File: config.mk
export PLATFORM = asap7
export DESIGN_NAME = trivium_ctrl
export DESIGN_NICKNAME = d
export VERILOG_FILES = /design/src/rtl/trivium_pkg.sv /design/src/rtl/trivium_ctrl.sv
export SDC_FILE = /design/constraint.sdc
export NUM_CORES = 1
export LEC_CHECK = 0
export ABC_AREA = 1
export BUFFER_PORTS_ARGS = -buffer_cell BUFx2_ASAP7_75t_R
export CAP_MARGIN = 10
export CORE_UTILIZATION = 60
export CORNER = BC
export CTS_CLUSTER_SIZE = 16
export DETAILED_ROUTE_END_ITERATION = 10
export PLACE_DENSITY = 0.82
export SLEW_MARGIN = 15
export SYNTH_ARGS = -nofsm -noshare
export SYNTH_HDL_FRONTEND = slang
export SYNTH_SLANG_ARGS = --single-unit
File: constraint.sdc
# times in ps, capacitances in fF
create_clock -name clk -period 420 [get_ports clk]
set_clock_uncertainty 20 [all_clocks]
set_input_delay 42 -clock clk [delete_from_list [all_inputs] [get_ports clk]]
set_output_delay 42 -clock clk [all_outputs]
set_load 2 [all_outputs]
File: src/rtl/trivium_pkg.sv
// trivium_pkg
//   Shared definitions for the trivium keystream subsystem.
//   - trivium_state_e : sequencer states used by trivium_ctrl
//   - TRIVIUM_WARMUP  : core steps discarded after a load (4 x 288)
//   - TRIVIUM_CNT_W   : width of the warm-up counter (must hold WARMUP-1)
//   - TRIVIUM_KEY/IV  : default key and IV, shared with the trivium core
package trivium_pkg;

    typedef enum logic [1:0] {
        IDLE = 2'd0,
        LOAD = 2'd1,
        WARM = 2'd2,
        GEN  = 2'd3
    } trivium_state_e;

    localparam int TRIVIUM_WARMUP = 1152;
    localparam int TRIVIUM_CNT_W  = 11;

    localparam logic [79:0] TRIVIUM_KEY = 80'h9719CFC92A9FF688F9AA;
    localparam logic [79:0] TRIVIUM_IV  = 80'hECBB76B09AFF71D0D151;

endpackage

File: src/rtl/trivium_ctrl.sv
// trivium_ctrl
//   Sequencer for the trivium keystream core. After a start request it pulses
//   core_load once, steps the core WARMUP times while discarding its output,
//   then steps it continuously, packing keystream bits LSB-first into bytes
//   that are offered on a valid/ready stream.
//
// Ports
//   clk          in   1  clock, all state updates on posedge
//   rst          in   1  asynchronous reset, active low
//   enable       in   1  global run gate; low freezes everything
//   start        in   1  request (re)initialisation of the core
//   core_load    out  1  one-cycle pulse: core loads key/IV
//   core_step    out  1  core advances one bit this cycle
//   core_ks_bit  in   1  keystream bit of the core's current state
//   init_done    out  1  high while generating (warm-up complete)
//   ks_valid     out  1  ks_data holds an unconsumed byte
//   ks_ready     in   1  consumer accepts byte when ks_valid & ks_ready
//   ks_data      out  8  keystream byte, first generated bit in bit 0
module trivium_ctrl
    import trivium_pkg::*;
#(
    parameter int WARMUP = TRIVIUM_WARMUP,
    parameter int CNT_W  = TRIVIUM_CNT_W
) (
    input  logic       clk,
    input  logic       rst,
    input  logic       enable,
    input  logic       start,
    output logic       core_load,
    output logic       core_step,
    input  logic       core_ks_bit,
    output logic       init_done,
    output logic       ks_valid,
    input  logic       ks_ready,
    output logic [7:0] ks_data
);

    localparam logic [CNT_W-1:0] WARM_LAST = CNT_W'(WARMUP - 1);

    trivium_state_e   state;
    trivium_state_e   state_next;
    logic [CNT_W-1:0] wcnt;
    logic [2:0]       bcnt;
    logic [6:0]       acc;
    logic             stall;

    // The last bit of a byte may only be taken when the output register can
    // accept it; otherwise the core is held so no keystream bit is lost.
    assign stall = (bcnt == 3'd7) && ks_valid && !ks_ready;

    // State register.
    always_ff @(posedge clk or negedge rst) begin
        if (!rst) begin
            state <= IDLE;
        end else begin
            state <= state_next;
        end
    end

    // Next-state logic; nothing moves while enable is low, and start is only
    // honoured from IDLE or GEN.
    always_comb begin
        state_next = state;
        if (enable) begin
            case (state)
                IDLE:    if (start) state_next = LOAD;
                LOAD:    state_next = WARM;
                WARM:    if (wcnt == WARM_LAST) state_next = GEN;
                GEN:     if (start) state_next = LOAD;
                default: state_next = IDLE;
            endcase
        end
    end

    // Core control outputs, all gated by enable so a frozen controller never
    // moves the core.
    always_comb begin
        core_load = 1'b0;
        core_step = 1'b0;
        init_done = 1'b0;
        case (state)
            LOAD: core_load = enable;
            WARM: core_step = enable;
            GEN: begin
                init_done = 1'b1;
                core_step = enable && !stall;
            end
            default: ;
        endcase
    end

    // Warm-up counter, bit packer and output register.
    // The packer shifts in from the top, so after seven steps acc[0] holds the
    // first bit of the byte and the eighth bit is appended directly as bit 7.
    // A completed byte overwrites the output register even if the previous one
    // is being taken in the same cycle, keeping ks_valid high.
    always_ff @(posedge clk or negedge rst) begin
        if (!rst) begin
            wcnt     <= '0;
            bcnt     <= '0;
            acc      <= '0;
            ks_valid <= 1'b0;
            ks_data  <= '0;
        end else if (enable) begin
            case (state)
                LOAD: begin
                    wcnt <= '0;
                    bcnt <= '0;
                    acc  <= '0;
                end
                WARM: begin
                    wcnt <= wcnt + 1'b1;
                end
                GEN: begin
                    if (start) begin
                        bcnt     <= '0;
                        acc      <= '0;
                        ks_valid <= 1'b0;
                    end else if (core_step) begin
                        bcnt <= bcnt + 3'd1;
                        if (bcnt == 3'd7) begin
                            ks_data  <= {core_ks_bit, acc};
                            ks_valid <= 1'b1;
                        end else begin
                            acc <= {core_ks_bit, acc[6:1]};
                            if (ks_valid && ks_ready) begin
                                ks_valid <= 1'b0;
                            end
                        end
                    end
                end
                default: ;
            endcase
        end
    end

endmodule
==> metrics.csv, run 1 <==
metric,value,unit
synth_area,26.8,um2
hp-class,in -> async,
synth_seq_area_share,0.452,
power_density,11100,nW/um2
first_pass_iters,2,
post_cts_resized,0,
cp.required,434,ps
grt_pass1_vias,1564,
synth_cell_types,24,
final_nets,260,
final_cell_mix,"INVx1, DFFASRHQNx1, TIEHIx1, NOR2x1",
yosys.area_share.simple,0.255,
grt_pass1_wl,669,um
ys_ff_latch,32,
dr_wl_m3,173,um
area_delta_synth_final,17.1,%
cts_root_buffer,BUFx2,
setup_viol,0,
place_congestion,0.515,
vias,1679,
min_period_over_period,0.607,
status,completed,
fin_setup_tns,0,ps
vdd_drop_max,3.27,mV
drv_cap,0,
final_util,0.730,
wl,381,um
maxSlewViolCount,0,
yosys.area_share.adder,0,
cts_setup_buffers,0,
min_period,255,ps
clkSinkCount,32,
synth_comb_area_leader,simple AND/OR/NAND/NOR gates,
postLayoutCellArea,31.4,um2
synth_top_area_frac,0.452,
rsz0062_at_grt,no,
coreArea,43.0,um2
crit_type,reg -> reg,
synth_xor_area_frac,0.00598,
drt-wirelength-per-cell,1.26,um
clk_latency,37,ps
track_usage,0.0698,
drive_above_1_share,0.196,
dpl_cell_area,30.3,um2
final_common_cell,INVx1,
drt_iter0_drc,27,
pin_count,18,
syn_inst,202,
reg2reg_slack,165,ps
wl_m2,161,um
yosys-top-cells-area,"DFFASRHQNx1, NOR2x1, OAI21x1",
avgSynthCellArea,0.133,um2
overflow,0,
die_w,8.69,um
synth_compound_area_frac,0.197,
clockBufferDepth,2,
post_drt_via_cell_ratio,5.54,
yosysTopAreaCell,DFFASRHQNx1,
start_util,0.623,
crit_arrival,269,ps
worst_pin_slew,105,ps
cp_max_fo,15,
slew_headroom,0.672,
clkSlewWorstSetupHoldPaths,21,ps
endpoint_kind,register,
p_total,0.349,mW
dp_hpwl,293,um
drtAntennaViolNets,0,
io_buffers,17,
startpoint_type,register,
htree_levels,2,
wl_m4,38,um
hold_viol_final,0,
timing.fmax,3920,MHz
grt_max_degree,33,
cts_tree,built,
cts_buffers,5,
row_count,24,
diodes,0,
drc,0,
dieArea,75.4,um2
p_leak,14.3,nW
ys_warn_count,1,
dieHeight,8.69,um
[worst max-delay path, stage by stage, from the launching register on]
cell and delay [ps]:
DFFASRHQNx1 68, NOR2x2 22, AND2x2 34, AND2x2 38, NAND2x2 36, NOR2x1 13
AO21x1 17
[through the flow]
| stage | instances | worst slack, ps | hold slack [ps] |
|---|---|---|---|
| 6_report | 303 | 165 | 6.57 |
| 5_1_grt | 303 | 156 | 6.26 |
| 2_1_floorplan | 233 | 188 | 5.10 |
| 3_5_place_dp | 293 | 170 | 23.9 |
| 3_3_place_gp | 293 | 171 | 22.9 |
| 4_1_cts | 302 | 166 | 0.266 |
[synth_stat cells]
cell / n
AOI21x1: 5
AO32x1: 3
TIEHIx1: 1
BUFx4f: 1
DFFASRHQNx1: 32
NAND2x1: 24
BUFx2: 2
OAI22x1: 2
NOR2x2: 2
NOR2x1: 28
INVx1: 37
OAI21x1: 19
XOR2x2: 1
OR3x1: 1
OR4x1: 1
AND2x2: 8
BUFx6f: 2
OA21x2: 6
INVx3: 1
INVx2: 2
NAND2x2: 3
NAND3x1: 1
AND3x1: 6
AO21x1: 14
[timing repair]
| action | CTS | global route |
|---|---|---|
| hold buffers | 1 | 1 |
| endpoints found under the hold margin | 3 | 1 |
| setup endpoints to repair | 0 | 0 |
[registers in the layout, indices dropped and copies added, names as in the netlist]
signal / cells
acc: 7
bcnt: 3
ks_data: 8
ks_valid: 1
state: 2
wcnt: 11
[path summary, 6_finish.rpt]
path	start	end	cells past startpoint
max	state[1]	ks_data[6]	6
min	rst	wcnt[8]	2
max reg2reg	state[1]	ks_data[6]	6
min reg2reg	bcnt[2]	bcnt[2]	1
max in group asynchronous	rst	bcnt[0]	2
min in group clk	start	ks_valid	3
[metal layers]
| layer | share of wire | global-route usage |
|---|---|---|
| M2 | 0.42 | 0.171 |
| M5 | 0.018 | 0.0215 |
| M7 | 0 | 0 |
| M3 | 0.45 | 0.119 |
| M4 | 0.10 | 0.0340 |
| M6 | 0 | 0 |
[cells by family after synthesis]
family,count (synthesis)
DFF,32
buffers and inverters,45
and+or+nand+nor,74
AOI/OAI and AO/OA,49
xor gates and xnor gates,1
other,1
[final cells by class]
class,instances,area [um2]
clock buffer,8,1.01
fill,232,11.6
inverter,40,1.81
multi-input combinational,124,12.3
sequential,32,12.1
tap,48,1.40
tie,32,1.40
timing repair buffer,19,1.39
[power by group]
part / switching [mW] / internal (mW)
combinational: 0.0787 / 0.0475
clock: 0.0389 / 0.0586
sequential: 0.0251 / 0.101
total: 0.143 / 0.207
Power figures use the tool's default switching activity.
==> inputs of run 2 (changes only) <==
CORE_UTILIZATION = 59   (was 60)
PLACE_DENSITY = 0.81   (was 0.82)
clock period = 250 ps   (was 420 ps; I/O delays follow)
==> run 2 against run 1 <==
  * Flip-flop and latch count unchanged
  * Register-to-register slack got worse by 150 ps
  * Via count grew 4.2%
  * Largest power group is now combinational cells
==> metrics.csv, run 2 (synthesis results as in run 1) <==
metric,value,unit
fillCellCount,244,
final_cell_mix,"INVx1, DFFASRHQNx1, TIEHIx1, NOR2x1, BUFx2",
holdBufCountCts,5,
min_period_over_period,0.926,
worstReg2RegEnd,wcnt[3],
crit_type,reg -> out,
holdPathStages,4,
htree_levels,2,
dp_cells,298,
cpPeakStageDelay,68,ps
path_depth,5,
setup_viol,0,
status,completed,
cts_buffers,5,
start_util,0.618,
worstReg2RegStart,state[0],
rr_worst_depth,7,
die_w,8.74,um
coreArea,43.4,um2
p_leak,14.6,nW
row_count,24,
multiInputGateArea,12.3,um2
hold_viol_final,0,
hold_end,ks_data[7],
place_congestion,0.517,
cts_setup_buffers,0,
grt_pass1_vias,1611,
path_cells,NOR2x1 > INVx1 > AOI21x1 > BUFx3 > BUFx2,
drtAntennaViolNets,0,
reg_top3,"wcnt (11), ks_data (8), acc (7)",
largest-register,wcnt,
vdd_drop_max,3.75,mV
critical-path-top-delay-family,flip-flops,
hp-class,in -> reg,
clkSinkCount,32,
crit_arrival,186,ps
crit_buf_inv,3,
drt-wirelength-per-cell,1.28,um
final_common_cell,INVx1,
cts_root_buffer,BUFx2,
clk_latency,37,ps
startpoint_type,register,
io_buffers,17,
post_cts_resized,0,
cts_tree,built,
grt_pass1_wl,709,um
drv_cap,0,
area_delta_synth_final,18.6,%
overflow,0,
drive_above_1_share,0.221,
layout.cells.non_filler,311,
first_pass_iters,2,
cp.required,205,ps
pre_cts_ws,24.2,ps
drt_iter0_drc,12,
fin_setup_tns,0,ps
dieArea,76.4,um2
dp_hpwl,300,um
reg2reg_slack,19,ps
worst_pin_slew,104,ps
drc,0,
track_usage,0.0714,
endpoint_kind,output port,
min_from,core_ks_bit,
power_density,17700,nW/um2
wl,397,um
min_period,231,ps
final_nets,268,
fin_ws,18.6,ps
dieHeight,8.74,um
post_drt_via_cell_ratio,5.63,
clkSlewWorstSetupHoldPaths,23,ps
slew_headroom,0.675,
pin_count,18,
maxSlewViolCount,0,
timing.fmax,4320,MHz
clockBufferDepth,2,
cp_max_fo,7,
rsz0062_at_grt,no,
regArea,12.1,um2
grt_max_degree,33,
diodes,0,
vias,1750,
largest_reg_flops,11,
crit_slowest_cell,DFFASRHQNx1,
run 2: cell types whose count changed in the layout (fill, tap and decap cells not counted):
cell / change
BUFx12: -1
BUFx3: +5
BUFx2: +4
BUFx8: -1
INVx3: +1
run 2: per-layer routing:
metal	wire (um)	vias to the layer above	global-route usage
M7	0	-	0
M6	0	0	0
M5	8	0	0.0213
M4	42	13	0.0268
M3	190	83	0.129
M2	156	940	0.175
M1	-	714	-
run 2: how the worst max path moves through the flow:
stage / slack (ps) / end / start
floorplan: 18 / wcnt[3] / state[0]
global placement: 25 / wcnt[3] / state[0]
detailed placement: 24 / wcnt[3] / state[0]
CTS: 18 / core_step / state[0]
global route: 10 / core_step / state[1]
finish: 19 / core_step / state[1]
run 2: worst min-delay path: stages:
cell    delay, ps
BUFx2          11
BUFx2          13
AND3x1         12
AO21x1         12
run 2: cell type report:
type,instances,share of cell area
multi-input cells,124,0.386
flip-flops and latches,32,0.381
repair buffers,27,0.0642
tie cells,32,0.0440
well taps,48,0.0440
clock buffers,7,0.0211
clock inverters,1,0.00229
inverters,40,0.0568
run 2: power breakdown:
group / switching [mW] / internal, mW
logic: 0.135 / 0.0882
registers: 0.0430 / 0.169
clock network: 0.0663 / 0.0610
run 2: per-stage QoR:
step                hold WS (ps)  total power [mW]  utilization  area, um2
floorplan                  -11.9             0.405            -       28.2
global placement            24.2             0.435        0.708       30.7
detailed placement          24.2             0.438        0.708       30.7
CTS                         1.05             0.566        0.733       31.8
global route               0.572             0.586        0.733       31.8
finish                      1.74             0.563        0.733       31.8
==> inputs of run 3 (changes only) <==
ABC_AREA = default   (was 1)
HOLD_SLACK_MARGIN = 2.0   (was default)
==> run 3 against run 2 <==
  * Combinational power is 60% lower
  * Final area decreased by 2.4%
  * Clock power about the same
  * Critical path type unchanged
  * Largest cell class unchanged
==> metrics.csv, run 3 <==
metric,value,unit
rsz0062_at_grt,no,
largest_reg_flops,11,
pwr-share-clk,0.307,
dieHeight,8.69,um
worstReg2RegEnd,ks_data[6],
wl,440,um
endpoint_kind,output port,
avgSynthCellArea,0.148,um2
crit_type,reg -> out,
clkSlewWorstSetupHoldPaths,22,ps
ys_ff_latch,32,
cts_setup_buffers,0,
largest-register,wcnt,
wl_m4,32,um
clkSinkCount,32,
diodes,0,
yosysMostFrequentCell,DFFASRHQNx1,
place_congestion,0.503,
min_period_over_period,0.952,
clk_latency,37,ps
syn_inst,179,
fin_setup_tns,0,ps
clockBufferDepth,2,
path_cells,BUFx3 > NAND2x1 > OR2x2 > INVx2 > BUFx2,
crit_slowest_cell,DFFASRHQNx1,
drt_iter0_drc,28,
area_delta_synth_final,17.5,%
hold_viol_final,0,
drv_cap,0,
yosysTopAreaCell,DFFASRHQNx1,
dpl_cell_area,29.7,um2
htree_levels,2,
dp_hpwl,316,um
ys_top_cells_by_count,"DFFASRHQNx1, INVx1, NOR2x1",
pin_count,18,
p_total,0.424,mW
post_drt_via_cell_ratio,6.42,
rr_worst_depth,4,
synth_top_area_frac,0.459,
slew_headroom,0.678,
final_nets,241,
startpoint_type,register,
vdd_drop_max,3.29,mV
final_util,0.721,
cp_max_fo,7,
wl_m2,159,um
grt_util_m4,0.0238,
drt-wirelength-per-cell,1.55,um
switchingPower,0.139,mW
power.internal,0.285,mW
synth_ff_type,DFFASRHQNx1,
dieArea,75.5,um2
async_flop_share,1.00,
hp-class,in -> async,
ys_warn_count,1,
cts_buffers,5,
swShare,0.327,
start_util,0.614,
maxSlewViolCount,0,
drc,0,
status,completed,
busiest_layer,M2,
dr_wl_m3,235,um
track_usage,0.0762,
grt_pass1_vias,1720,
synth_cell_types,36,
overflow,0,
crit_arrival,193,ps
postLayoutCellArea,31.0,um2
critical-path-top-delay-family,buffers and inverters,
power_density,13700,nW/um2
grt_util_m3,0.158,
setup_viol,0,
grt_use_m2,0.164,
cts_root_buffer,BUFx2,
grt_pass1_wl,750,um
path_depth,5,
drive_above_1_share,0.301,
grt_max_degree,33,
share_seq_of_total_power,0.482,
cpPeakStageDelay,57,ps
cts_tree,built,
final_cell_mix,"DFFASRHQNx1, TIEHIx1, BUFx2, INVx1, NOR2x1",
drtAntennaViolNets,0,
worst_pin_slew,103,ps
row_count,24,
p_comb_frac,0.211,
die_w,8.69,um
worstReg2RegStart,bcnt[2],
io_buffers,17,
crit_buf_inv,3,
coreArea,43.0,um2
timing.fmax,4200,MHz
synth_area,26.4,um2
p_leak,16.7,nW
synth_seq_area_share,0.459,
vias,1822,
first_pass_iters,2,
reg2reg_slack,47,ps
cp.required,205,ps
yosys-top-cells-area,"DFFASRHQNx1, NOR2x1, OAI22x1",
reg_top3,"wcnt (11), ks_data (8), acc (7)",
holdWs,4.08,ps
min_period,238,ps
[run 3: cell count changes in the layout (fill, tap and decap cells not counted), sizes merged, moves of 3 or more]
cell / before / now
AND2: 8 / 5
AND4: 0 / 3
AND5: 0 / 8
AOI21: 5 / 2
INV: 41 / 26
NAND2: 27 / 12
NOR2: 30 / 13
OA21: 6 / 10
OA211: 0 / 4
OAI21: 19 / 2
OAI22: 2 / 7
OR2: 0 / 5
OR3: 1 / 9
OR4: 1 / 7
[run 3: metal layers]
layer  up-vias  part of all wire
M7           -                 0
M6           0                 0
M5           0             0.030
M4          15             0.073
M3          90              0.53
M2        1017              0.36
M1         700                 -
[run 3: worst min-delay path: stages]
cell,delay [ps]
BUFx2,10
BUFx2,11
BUFx2,45
[run 3: worst max path at each step]
stage	start	to
floorplan	bcnt[2]	ks_data[1]
CTS	state[1]	core_load
global placement	state[0]	wcnt[9]
finish	state[1]	core_load
detailed placement	state[0]	wcnt[9]
global route	state[1]	core_load
[run 3: stage by stage]
stage	std cells	setup WS, ps
6_report	284	11.9
5_1_grt	284	5.20
4_1_cts	284	12.3
3_5_place_dp	269	52.8
3_3_place_gp	269	53.7
2_1_floorplan	210	62.4
[run 3: power by group through the flow]
stage | clock [mW] | sequential [mW] | combinational (mW)
2_1_floorplan | 0 | 0.203 | 0.0790
3_3_place_gp | 0 | 0.208 | 0.0850
3_5_place_dp | 0 | 0.209 | 0.0862
4_1_cts | 0.132 | 0.204 | 0.0889
5_1_grt | 0.138 | 0.206 | 0.0929
6_report | 0.130 | 0.205 | 0.0895
[run 3: repair_timing]
item | 4_1_cts | 5_1_grt
resized for setup | 0 | 0
endpoints found under the setup margin | 0 | 0
hold buffers | 7 | 0
endpoints found under the hold margin | 36 | 0
[run 3: cell families (layout without fill, tap and decap cells)]
group                  Yosys count  in the layout  synth area share
AO/OA/AOI/OAI                   42             42             0.180
XOR/XNOR                         1              1           0.00662
buffers and inverters           33             59            0.0745
flip-flops                      32             32             0.459
other                            1             32           0.00166
AND/OR/NAND/NOR                 70             70             0.278
[run 3: area by class of cell]
class                      instances  area (um2)
multi-input combinational        113        12.3
sequential                        32        12.1
fill                             217        12.0
timing repair buffer              26        1.92
tap                               48        1.40
tie                               32        1.40
inverter                          25        1.12
clock buffer                       7       0.714
clock inverter                     1      0.0729
